[config.mk]
export PLATFORM = ihp-sg13g2
export DESIGN_NAME = id4s_result_capture
export DESIGN_NICKNAME = d
export VERILOG_FILES = /design/src/rtl/id4s_result_capture.sv
export SDC_FILE = /design/constraint.sdc
export NUM_CORES = 1
export LEC_CHECK = 0
export ABC_AREA = 1
export BUFFER_PORTS_ARGS = -buffer_cell sg13g2_buf_2
export CAP_MARGIN = 20
export CORE_ASPECT_RATIO = 0.7
export CORE_UTILIZATION = 30
export CTS_CLUSTER_DIAMETER = 150
export DETAILED_ROUTE_END_ITERATION = 12
export GPL_ROUTABILITY_DRIVEN = 0
export GPL_TIMING_DRIVEN = 0
export PLACE_DENSITY = 0.49
export RECOVER_POWER = 25
export SETUP_SLACK_MARGIN = 0.3
export SYNTH_ARGS = -nofsm -noshare
export SYNTH_HDL_FRONTEND = slang
export SYNTH_SLANG_ARGS = --single-unit
[constraint.sdc]
create_clock -name GCLK -period 1.9 [get_ports GCLK]
set_input_delay 0.095 -clock GCLK [delete_from_list [all_inputs] [get_ports GCLK]]
set_output_delay 0.095 -clock GCLK [all_outputs]
set_load 0.02 [all_outputs]
[src/rtl/id4s_result_capture.sv]
// ID4s result capture stage.
// Follows each operand pair launched into the 4-bit divider through its fixed
// latency. Samples Q/R on the edge where that pair's result is valid. Queues
// tagged results in a show-ahead FIFO for a ready/valid consumer, and counts
// results lost because the FIFO was full.
module id4s_result_capture #(
    parameter int LAT   = 6,
    parameter int DEPTH = 4,
    parameter int SEQW  = 4
) (
    input  logic            GCLK,
    input  logic            GRST_N,
    input  logic            issue,
    input  logic            issue_dz,
    input  logic [3:0]      Q,
    input  logic [3:0]      R,
    output logic            out_valid,
    input  logic            out_ready,
    output logic [3:0]      out_q,
    output logic [3:0]      out_r,
    output logic            out_dz,
    output logic [SEQW-1:0] out_seq,
    output logic [7:0]      drop_cnt,
    output logic            busy
);

    localparam int AW = $clog2(DEPTH);

    typedef struct packed {
        logic [3:0]      q;
        logic [3:0]      r;
        logic            dz;
        logic [SEQW-1:0] seq;
    } entry_t;

    // Tag pipe: one {v, dz, seq} per divider stage; index LAT-1 is the head.
    logic [LAT-1:0]  tag_v_q;
    logic [LAT-1:0]  tag_dz_q;
    logic [SEQW-1:0] tag_seq_q [LAT];
    logic [SEQW-1:0] seq_cnt_q, seq_cnt_d;

    // Result FIFO. Each pointer carries one extra bit to tell full from empty.
    entry_t          mem_q [DEPTH];
    logic [AW:0]     wr_ptr_q, wr_ptr_d;
    logic [AW:0]     rd_ptr_q, rd_ptr_d;
    logic [7:0]      drop_cnt_q, drop_cnt_d;

    logic            head_v;
    logic            fifo_empty;
    logic            fifo_full;
    logic            pop;
    logic            push;
    logic            drop;
    entry_t          cap_entry;
    entry_t          head_entry;

    assign head_v     = tag_v_q[LAT-1];
    assign fifo_empty = (wr_ptr_q == rd_ptr_q);
    assign fifo_full  = (wr_ptr_q[AW] != rd_ptr_q[AW]) &&
                        (wr_ptr_q[AW-1:0] == rd_ptr_q[AW-1:0]);

    // out_valid comes from registered pointers only, so out_ready never reaches it.
    assign out_valid  = !fifo_empty;
    assign pop        = out_valid && out_ready;
    assign push       = head_v && (!fifo_full || pop);
    assign drop       = head_v && fifo_full && !pop;

    // A zero-divisor result carries no meaningful quotient or remainder.
    assign cap_entry.q   = tag_dz_q[LAT-1] ? 4'h0 : Q;
    assign cap_entry.r   = tag_dz_q[LAT-1] ? 4'h0 : R;
    assign cap_entry.dz  = tag_dz_q[LAT-1];
    assign cap_entry.seq = tag_seq_q[LAT-1];

    // Head fields are gated by out_valid so that unwritten storage never shows on the outputs.
    assign head_entry = mem_q[rd_ptr_q[AW-1:0]];
    assign out_q      = out_valid ? head_entry.q   : 4'h0;
    assign out_r      = out_valid ? head_entry.r   : 4'h0;
    assign out_dz     = out_valid ? head_entry.dz  : 1'b0;
    assign out_seq    = out_valid ? head_entry.seq : '0;
    assign drop_cnt   = drop_cnt_q;
    assign busy       = (|tag_v_q) || !fifo_empty;

    // Next-state for the sequence counter, the FIFO pointers and the saturating drop counter.
    always_comb begin
        // NOTE: every variable gets a default first, so no path through the block can infer a latch.
        seq_cnt_d  = seq_cnt_q;
        wr_ptr_d   = wr_ptr_q;
        rd_ptr_d   = rd_ptr_q;
        drop_cnt_d = drop_cnt_q;
        if (issue) seq_cnt_d = seq_cnt_q + SEQW'(1);
        if (push)  wr_ptr_d  = wr_ptr_q + (AW+1)'(1);
        if (pop)   rd_ptr_d  = rd_ptr_q + (AW+1)'(1);
        if (drop && drop_cnt_q != 8'hFF) drop_cnt_d = drop_cnt_q + 8'd1;
    end

    // Shift the tag pipe and update the counters and pointers; reset drops everything in flight.
    always_ff @(posedge GCLK or negedge GRST_N) begin
        if (!GRST_N) begin
            tag_v_q    <= '0;
            tag_dz_q   <= '0;
            for (int i = 0; i < LAT; i++) tag_seq_q[i] <= '0;
            seq_cnt_q  <= '0;
            wr_ptr_q   <= '0;
            rd_ptr_q   <= '0;
            drop_cnt_q <= '0;
        end else begin
            // NOTE: non-blocking assignments make every stage read the value it held before this edge.
            for (int i = LAT - 1; i > 0; i--) begin
                tag_v_q[i]   <= tag_v_q[i-1];
                tag_dz_q[i]  <= tag_dz_q[i-1];
                tag_seq_q[i] <= tag_seq_q[i-1];
            end
            tag_v_q[0]   <= issue;
            tag_dz_q[0]  <= issue_dz;
            tag_seq_q[0] <= seq_cnt_q;
            seq_cnt_q    <= seq_cnt_d;
            wr_ptr_q     <= wr_ptr_d;
            rd_ptr_q     <= rd_ptr_d;
            drop_cnt_q   <= drop_cnt_d;
        end
    end

    // Write the captured entry into the FIFO storage.
    always_ff @(posedge GCLK) begin
        // NOTE: storage is not reset; the reset pointers mark it empty, and the outputs are gated by out_valid.
        if (push) mem_q[wr_ptr_q[AW-1:0]] <= cap_entry;
    end

endmodule

==> metrics.md, run 1 <==
| Metric | Value |
|---|---|
| Status | complete, but fails checks |
| Failing checks | fanout limit |
| Total power | 8280 uW |
| Non-Filler Instances | 536 |
| CP max-delay cell | dfrbpq_2 |
| Row count | 35 |
| Global-route wire length before repair | 22.9 mm |
| Hold Startpoint | R[2] |
| Diodes inserted | 0 |
| Clock root buffer | buf_8 |
| Critical Path Sink Type | primary output |
| Global route overflow | 0 |
| Critical path launch point type | register |
| Initial Utilization | 30.4% |
| Kind of critical path | reg2out |
| Area Growth Syn to Fin | 24.3% |
| R2R depth | 10 |
| Avg Cell Area, Syn | 19.6 um2 |
| # H-tree levels | 4 |
| Dpl cells | 508 |
| Vias in the first global route | 3295 |
| Clock buffer depth | 2 |
| I/O pins | 36 |
| RSZ-0062 raised after global routing | false |
| Vias per cell | 5.54 |
| CP cell instances | buf_2 -> buf_4 -> buf_2 -> buf_8 -> o21ai_1 -> a21oi_1 -> a221oi_1 -> nor2_1 -> buf_2 |
| Fin. Hold Viols | 0 |
| Critical Path AT | 1.37 ns |
| Synth warn | 1 |
| CTS tree | built |
| DRT Wirelength | 14.8 mm |
| Share of cells above drive strength 1 | 17.5% |
| Via count | 2967 |
| Peak VDD IR | 12.0 mV |
| Reg-to-Reg End | mem_q[1][10]$_DFFE_PP_ |
| Clock sink total | 106 |
| Chip Height | 169 um |
| R2R Setup Slk | 0.45 ns |
| 1st-pass router iterations | 6 |
| Slew Viols, Final | 0 |
| Core area | 25200 um2 |
| LEAKAGE | 1.03 uW |
| Initial antenna violation count | 0 |
| N_taps | 0 |
| Detailed Place HPWL | 11.1 mm |
| Rel. slew slack | 84.7% |
| GRT Overall Usage | 5.46% |
| Top FF cell, synth | dfrbpq_1 |
| Tmin final | 1.47 ns |
| CP top delay family | buffers and inverters |
| Post-route ant nets | 0 |
| Worst Skew | 0.00460 ns |
| Register bit count reported by yosys | 106 |
| Period utilization | 77.3% |
| Cell repeated most along the worst path | buf_2 |
| Placed cell areas | 8570 um2 |
| Hold crit path type | in2reg |
| Pwr per Cell Area | 869 nW/um2 |
| Die width | 226 um |
| CP required | 1.80 ns |
| Final TNS setup | 0 ns |
| Levels on crit path | 9 |
| CTS Buf Count | 17 |
| Slowest stage delay, CP | 0.21 ns |
| Die area | 38100 um2 |
| CTS clock-pin slew for the worst setup and hold paths | 0.03 ns |
| Largest net degree at the start of global routing | 17 |
| IO Port Bufs | 35 |
| Worst-Skew Late Latency | 0.30 ns |
| Setup violations, final | 0 |
| Hold Path End | mem_q[0][7]$_DFFE_PP_ |
| Reg-to-reg startpoint | rd_ptr_q[1]$_DFFE_PN0P_ |
| Syn Std Cell Area | 7660 um2 |
| Final nets | 545 |
| Syn Inst Count | 392 |
| Distinct cell type count after synthesis | 22 |
| Cell area after layout | 9520 um2 |
| DRC errors left | 0 |
| CP Max Fanout | 8 |
| Maximum Capacitance Violations | 0 |
| Routed len/inst | 27.6 um |
| Post-synthesis sequential area ratio | 67.8% |
| Max Clk Rate | 0.681 GHz |
| First DRT Iteration DRCs | 159 |
| Max-fanout violation count | 1 |
| CP bufs+invs | 5 |
| Worst slew pin tran | 0.383 ns |
| Hold path depth | 3 |
## report_power, final
group | total, uW | internal (uW) | switching, uW
registers | 4430 | 4170 | 260
clock network | 1900 | 1270 | 630
logic | 1950 | 739 | 1210
## cell type report
type                            instances  area, um2
Fill cell                            1591      15700
Sequential cell                       106       5190
Multi-Input combinational cell        238       2160
Clock buffer                           17        749
Timing Repair Buffer                   70        677
Tie cell                               52        377
Buffer                                 20        176
Inverter                               27        152
Clock inverter                          6       32.7
## tightest hold or removal path, delay by kind of cell
family | cells | cell delay, ns
AND/OR/NAND/NOR | 1 | 0.08
AO/OA/AOI/OAI | 1 | 0.07
buffers and inverters | 1 | 0.06
## cell usage in the layout, fill, tap and decap left out, types with 7 or more instances in the layout
| master | count |
|---|---|
| dfrbpq_1 | 105 |
| nand2_1 | 81 |
| o21ai_1 | 67 |
| buf_2 | 58 |
| tiehi | 52 |
| inv_1 | 30 |
| buf_1 | 21 |
| nor2_1 | 18 |
| buf_16 | 16 |
| a21oi_1 | 14 |
| a221oi_1 | 13 |
| nand3_1 | 13 |
| xnor2_1 | 9 |
| xor2_1 | 7 |
| buf_4 | 7 |
## sequential cells by signal (all words and copies together), names as in the netlist
name	count
tag_v_q	6
mem_q	52
tag_seq_q	20
seq_cnt_q	4
wr_ptr_q	3
rd_ptr_q	3
drop_cnt	8
tag_dz_q	6
cap_entry	4
## per-layer routing
metal / part of all wire, % / vias up / track usage [%] / wire length [um]
Metal2: 49 / 1318 / 11.8 / 7220
Metal4: 1.1 / 0 / 0.116 / 167
Metal5: 0 / - / 0 / 0
Metal1: - / 1618 / - / -
Metal3: 50 / 31 / 10.1 / 7410
## how the worst max path moves through the flow
stage / slack [ns] / startpoint / endpoint
floorplan: 0.75 / drop_cnt[0]$_DFFE_PN0P_ / drop_cnt[0]$_DFFE_PN0P_
global placement: 0.46 / rd_ptr_q[1]$_DFFE_PN0P_ / out_seq[3]
detailed placement: 0.13 / wr_ptr_q[0]$_DFFE_PN0P_ / mem_q[3][7]$_DFFE_PP_
CTS: 0.31 / rd_ptr_q[1]$_DFFE_PN0P_ / out_r[1]
global route: 0.30 / rd_ptr_q[1]$_DFFE_PN0P_ / out_q[0]
finish: 0.43 / rd_ptr_q[0]$_DFFE_PN0P_ / out_seq[0]
## cells in the mapped netlist (4+ instances only)
master	n	area share, %
dfrbpq_1	106	68
nand2_1	83	7.9
o21ai_1	67	7.9
inv_1	27	1.9
nor2_1	20	1.9
a21oi_1	14	1.7
a221oi_1	13	2.5
nand3_1	13	1.5
buf_2	12	1.4
xnor2_1	9	1.7
buf_1	8	0.76
xor2_1	7	1.3
nor2b_1	4	0.47
## metrics by stage
step	utilization, %	worst slack [ns]	hold slack (ns)
6_report	37.8	0.432	0.0371
5_1_grt	37.8	0.305	0.0277
4_1_cts	37.6	0.306	0.0225
3_5_place_dp	34.0	0.126	0.184
3_3_place_gp	33.1	0.463	0.185
2_1_floorplan	-	0.749	0.127
## cell families (layout without fill, tap and decap cells)
family | after synthesis | after routing | share of synthesized area [%]
and+or+nand+nor | 128 | 128 | 13.0
DFF | 106 | 106 | 67.8
AOI/OAI and AO/OA | 94 | 94 | 12.1
buffers and inverters | 47 | 140 | 4.10
xor gates and xnor gates | 16 | 16 | 3.03
other | 1 | 52 | 0.0947
## repair_timing
item,4_1_cts,5_1_grt
hold endpoints to repair,4,0
hold buffers,3,0
pin swaps,0,1
resized for setup,24,13
setup buffers,0,2
setup endpoints to repair,39,37
No activity file was read; power rests on OpenSTA's default activity.
==> run 2: changes to the inputs <==
PLACE_DENSITY = 0.51   (was 0.49)
clock period = 1.3 ns   (was 1.9 ns; I/O delays follow)
==> metrics.md, run 2 (synthesis gave the netlist of run 1 again) <==
| Metric | Value |
|---|---|
| Critical path launch point type | register |
| Critical Path AT | 1.34 ns |
| Sequential share of power | 46.0% |
| Hold path depth | 3 |
| Diodes inserted | 0 |
| Vias in the first global route | 3523 |
| Worst Skew | 0.00505 ns |
| Worst slew pin tran | 0.249 ns |
| CTS tree | built |
| Core area | 25200 um2 |
| Post-route ant nets | 0 |
| Initial Utilization | 30.4% |
| Slew Viols, Final | 0 |
| Period utilization | 108% |
| Die area | 38100 um2 |
| Tmin final | 1.41 ns |
| Kind of critical path | reg2out |
| Routed len/inst | 27.2 um |
| GRT Overall Usage | 5.94% |
| Hold crit path type | in2reg |
| Clock sink total | 106 |
| Rel. slew slack | 90.1% |
| R2R Setup Slk | -0.08 ns |
| Initial antenna violation count | 0 |
| Detailed Place HPWL | 10.8 mm |
| Status | complete, but fails checks |
| Share of cells above drive strength 1 | 28.3% |
| Max-fanout violation count | 1 |
| IO Port Bufs | 35 |
| CTS Buf Count | 17 |
| Via count | 3346 |
| Clock root buffer | buf_8 |
| CTS clock-pin slew for the worst setup and hold paths | 0.03 ns |
| Chip Height | 169 um |
| Fin. Hold Viols | 0 |
| First DRT Iteration DRCs | 179 |
| Critical Path Sink Type | primary output |
| R2R depth | 12 |
| Worst-Skew Late Latency | 0.30 ns |
| Global-route wire length before repair | 25.0 mm |
| Maximum Capacitance Violations | 0 |
| Max reg flops | 52 |
| DRC errors left | 0 |
| Setup violations, final | 22 |
| I/O pins | 36 |
| Row count | 35 |
| Sw power | 3590 uW |
| Most frequent cells in the layout | 99 x dfrbpq_1, 67 x o21ai_1, 52 x nand2_1, 52 x tiehi, 51 x buf_1 |
| Pwr per Cell Area | 1260 nW/um2 |
| Largest net degree at the start of global routing | 17 |
| CP required | 1.24 ns |
| # H-tree levels | 4 |
| Filler cell count | 1441 |
| DP Worst Slack | -0.384 ns |
| CP Max Fanout | 5 |
| Die width | 226 um |
| Area Growth Syn to Fin | 46.7% |
| Internal power | 10600 uW |
| N_taps | 0 |
| Clk pwr share | 20.5% |
| Final nets | 600 |
| Clock buffer depth | 2 |
| 1st-pass router iterations | 4 |
| DRT Wirelength | 16.3 mm |
| Final setup margin | -0.109 ns |
| Comb pwr share | 33.5% |
| LEAKAGE | 0.976 uW |
| Max Clk Rate | 0.710 GHz |
| Failing checks | fanout limit, setup timing |
| RSZ-0062 raised after global routing | true |
| Vias per cell | 5.58 |
| Switching Share | 25.4% |
| Peak VDD IR | 19.2 mV |
| Global route overflow | 0 |
| Commonest non-fill, non-tap cell in the layout | dfrbpq_1 |
| Final TNS setup | -0.956 ns |
[run 2: changes by cell type in the layout (fill, tap and decap cells not counted), sizes merged]
cell and delta:
buf +58, dlygate4sd3 +6
[run 2: power by group through the flow]
| stage | Sequential [uW] | Clock [uW] | Combinational, uW |
|---|---|---|---|
| 4_1_cts | 6500 | 2960 | 4440 |
| 3_5_place_dp | 6520 | 0 | 2710 |
| 5_1_grt | 6610 | 3080 | 5070 |
| 3_3_place_gp | 6490 | 0 | 2530 |
| 6_report | 6510 | 2900 | 4740 |
| 2_1_floorplan | 6430 | 0 | 1620 |
[run 2: timing repair]
item	CTS	global route
hold buffers	8	1
setup endpoints to repair	79	80
endpoints found under the hold margin	18	3
resized for setup	153	26
setup buffers	42	9
pin swaps	26	13
[run 2: critical path: stages, from the launching register on]
cell and delay [ns]:
dfrbpq_2 0.20, buf_8 0.09, buf_16 0.07, buf_1 0.09, buf_8 0.09, o21ai_1 0.14
a21oi_2 0.05, a221oi_1 0.12, nor2_2 0.10, buf_8 0.09
[run 2: path summary, 6_finish.rpt]
path,end,from
max,out_r[3],rd_ptr_q[0]$_DFFE_PN0P_
min,mem_q[3][11]$_DFFE_PP_,Q[2]
max reg2reg,mem_q[3][4]$_DFFE_PP_,rd_ptr_q[0]$_DFFE_PN0P_
min reg2reg,tag_seq_q[5]$_DFF_PN0_,tag_seq_q[9]$_DFF_PN0_
max in group asynchronous,tag_v_q[1]$_DFF_PN0_,GRST_N
min in group asynchronous,wr_ptr_q[1]$_DFFE_PN0P_,GRST_N
[run 2: final cells by class]
| class | instances | area (um2) | share of cell area (%) |
|---|---|---|---|
| Sequential cell | 106 | 5210 | 46.3 |
| Multi-Input combinational cell | 238 | 2320 | 20.7 |
| Timing Repair Buffer | 125 | 1810 | 16.1 |
| Clock buffer | 26 | 815 | 7.25 |
| Buffer | 20 | 519 | 4.62 |
| Tie cell | 52 | 377 | 3.36 |
| Inverter | 27 | 165 | 1.47 |
| Clock inverter | 6 | 32.7 | 0.290 |
[run 2: routing by layer]
layer | vias to the layer above | track usage (%) | wire [um]
Metal1 | 1752 | - | -
Metal2 | 1529 | 14.0 | 8250
Metal3 | 63 | 9.88 | 7600
Metal4 | 2 | 0.337 | 457
Metal5 | - | 0 | 10
[run 2: stage by stage]
stage / cells / utilization (%) / instance area [um2] / total power (uW) / hold slack (ns)
2_1_floorplan: 443 / - / 8060 / 8040 / 0.0972
6_report: 600 / 44.6 / 11200 / 14200 / 0.0131
3_5_place_dp: 508 / 34.1 / 8590 / 9220 / 0.157
3_3_place_gp: 478 / 33.2 / 8370 / 9020 / 0.158
4_1_cts: 590 / 43.7 / 11000 / 13900 / 0.00130
5_1_grt: 600 / 44.6 / 11200 / 14800 / 0.0184
==> run 3: changes to the inputs <==
RECOVER_POWER = 100   (was 25)
REMOVE_ABC_BUFFERS = 1   (was not set)
==> metrics.md, run 3 (synthesis gave the netlist of run 1 again) <==
| Metric | Value |
|---|---|
| Sequential share of power | 48.2% |
| Initial Utilization | 30.4% |
| Clk pwr share | 20.6% |
| Pwr per Cell Area | 1230 nW/um2 |
| Hold crit path type | in2reg |
| Area of the multi-input gates | 2390 um2 |
| Max Clk Rate | 0.761 GHz |
| Global route overflow | 0 |
| Share of cells above drive strength 1 | 29.5% |
| CP bufs+invs | 6 |
| Clock buffer depth | 2 |
| First DRT Iteration DRCs | 105 |
| I/O pins | 36 |
| Diodes inserted | 0 |
| Maximum Capacitance Violations | 0 |
| Critical path launch point type | register |
| Detailed Place HPWL | 9.75 mm |
| Chip Height | 169 um |
| # H-tree levels | 4 |
| WHS | 0.0184 ns |
| Via count | 3082 |
| Non-Filler Instances | 567 |
| Area Growth Syn to Fin | 43.5% |
| Failing checks | fanout limit, setup timing |
| Slowest stage delay, CP | 0.18 ns |
| Critical Path AT | 1.47 ns |
| Clock sink total | 106 |
| Internal power | 10200 uW |
| Die width | 226 um |
| Rel. slew slack | 90.4% |
| Global-route wire length before repair | 22.2 mm |
| Fin. Hold Viols | 0 |
| Routed len/inst | 25.4 um |
| Period utilization | 101% |
| Comb pwr share | 31.2% |
| Final setup margin | -0.0147 ns |
| Kind of critical path | reg2reg |
| Slew Viols, Final | 0 |
| Critical Path Sink Type | register |
| Max reg flops | 52 |
| Initial antenna violation count | 0 |
| CTS Buf Count | 17 |
| RSZ-0062 raised after global routing | true |
| Commonest non-fill, non-tap cell in the layout | dfrbpq_1 |
| IO Port Bufs | 35 |
| Die area | 38100 um2 |
| CP top delay family | buffers and inverters |
| Filler cell count | 1480 |
| Post-route ant nets | 0 |
| Vias in the first global route | 3347 |
| Final nets | 576 |
| Worst slew pin tran | 0.239 ns |
| Max-fanout violation count | 1 |
| Most frequent cells in the layout | 104 x dfrbpq_1, 67 x o21ai_1, 58 x nand2_2 |
| DRT Wirelength | 14.4 mm |
| Status | complete, but fails checks |
| Sequential Area | 5200 um2 |
| Sw power | 3340 uW |
| Peak VDD IR | 12.3 mV |
| CTS clock-pin slew for the worst setup and hold paths | 0.03 ns |
| Tmin final | 1.31 ns |
| Largest net degree at the start of global routing | 17 |
| Clock root buffer | buf_8 |
| LEAKAGE | 0.980 uW |
| CP max-delay cell | dfrbpq_2 |
| Vias per cell | 5.44 |
| Core area | 25200 um2 |
| Switching Share | 24.7% |
| GRT Overall Usage | 5.14% |
| 1st-pass router iterations | 4 |
| Row count | 35 |
| DRC errors left | 0 |
| Worst Skew | 0.0157 ns |
| CP required | 1.46 ns |
| CP cell instances | buf_8 -> buf_16 -> xor2_1 -> nor2_2 -> nand2_2 -> nand3_1 -> buf_2 -> buf_1 -> buf_1 -> buf_2 -> nand2_2 -> o21ai_1 |
| Worst-Skew Late Latency | 0.30 ns |
| CP Max Fanout | 5 |
| N_taps | 0 |
| Dpl cells | 501 |
| Setup violations, final | 2 |
| Final TNS setup | -0.0217 ns |
| R2R Setup Slk | -0.01 ns |
| Total power | 13500 uW |
| CTS tree | built |
[run 3: cell count changes in the layout (fill, tap and decap cells not counted), sizes merged]
cell / change
buf: -31
dlygate4sd3: -2
[run 3: worst paths after layout]
path	startpoint	end	cells after the start
max reg2reg	rd_ptr_q[0]$_DFFE_PN0P_	mem_q[0][6]$_DFFE_PP_	12
max	rd_ptr_q[0]$_DFFE_PN0P_	mem_q[0][6]$_DFFE_PP_	12
min reg2reg	tag_seq_q[16]$_DFF_PN0_	tag_seq_q[12]$_DFF_PN0_	0
max in group asynchronous	GRST_N	drop_cnt[0]$_DFFE_PN0P_	4
min	Q[2]	mem_q[0][11]$_DFFE_PP_	3
min in group asynchronous	GRST_N	tag_seq_q[11]$_DFF_PN0_	3
[run 3: timing repair]
action                                  4_1_cts  5_1_grt
gates cloned                                  0        0
hold endpoints to repair                     11        0
resized for setup                           158       43
hold buffers                                  7        0
pin swaps                                    16       18
setup buffers                                23       13
endpoints found under the setup margin       81       81
[run 3: area by class of cell]
class	count	share of cell area, %
repair buffers	121	19.0
clock buffers	17	6.82
multi-input cells	238	21.7
tie cells	52	3.43
clock inverters	6	0.297
flip-flops and latches	106	47.3
inverters	27	1.47
[run 3: per-stage QoR]
step / setup slack (ns) / area, um2 / utilization [%]
after detailed placement: -0.557 / 8500 / 33.7
after global placement: -1.18 / 8180 / 32.5
after CTS: -0.0256 / 10600 / 41.9
after floorplan: -0.397 / 7870 / -
after global routing: -0.0983 / 11000 / 43.6
final: -0.0147 / 11000 / 43.6
[run 3: power groups by stage]
stage,Clock (uW),Combinational [uW],Sequential [uW]
2_1_floorplan,0,1440,6470
3_5_place_dp,0,2560,6490
5_1_grt,2950,4600,6620
3_3_place_gp,0,2230,6550
4_1_cts,2830,3870,6500
6_report,2780,4230,6520
[run 3: tightest hold or removal path: cells and delay by family]
family	cells	cell delay, ns
and+or+nand+nor	1	0.08
AOI/OAI and AO/OA	1	0.07
buffers and inverters	1	0.06
[run 3: routing by layer]
layer / global-route usage, % / routed length (um)
Metal2: 12.3 / 7940
Metal3: 8.68 / 6230
Metal4: 0 / 213
Metal5: 0 / 0
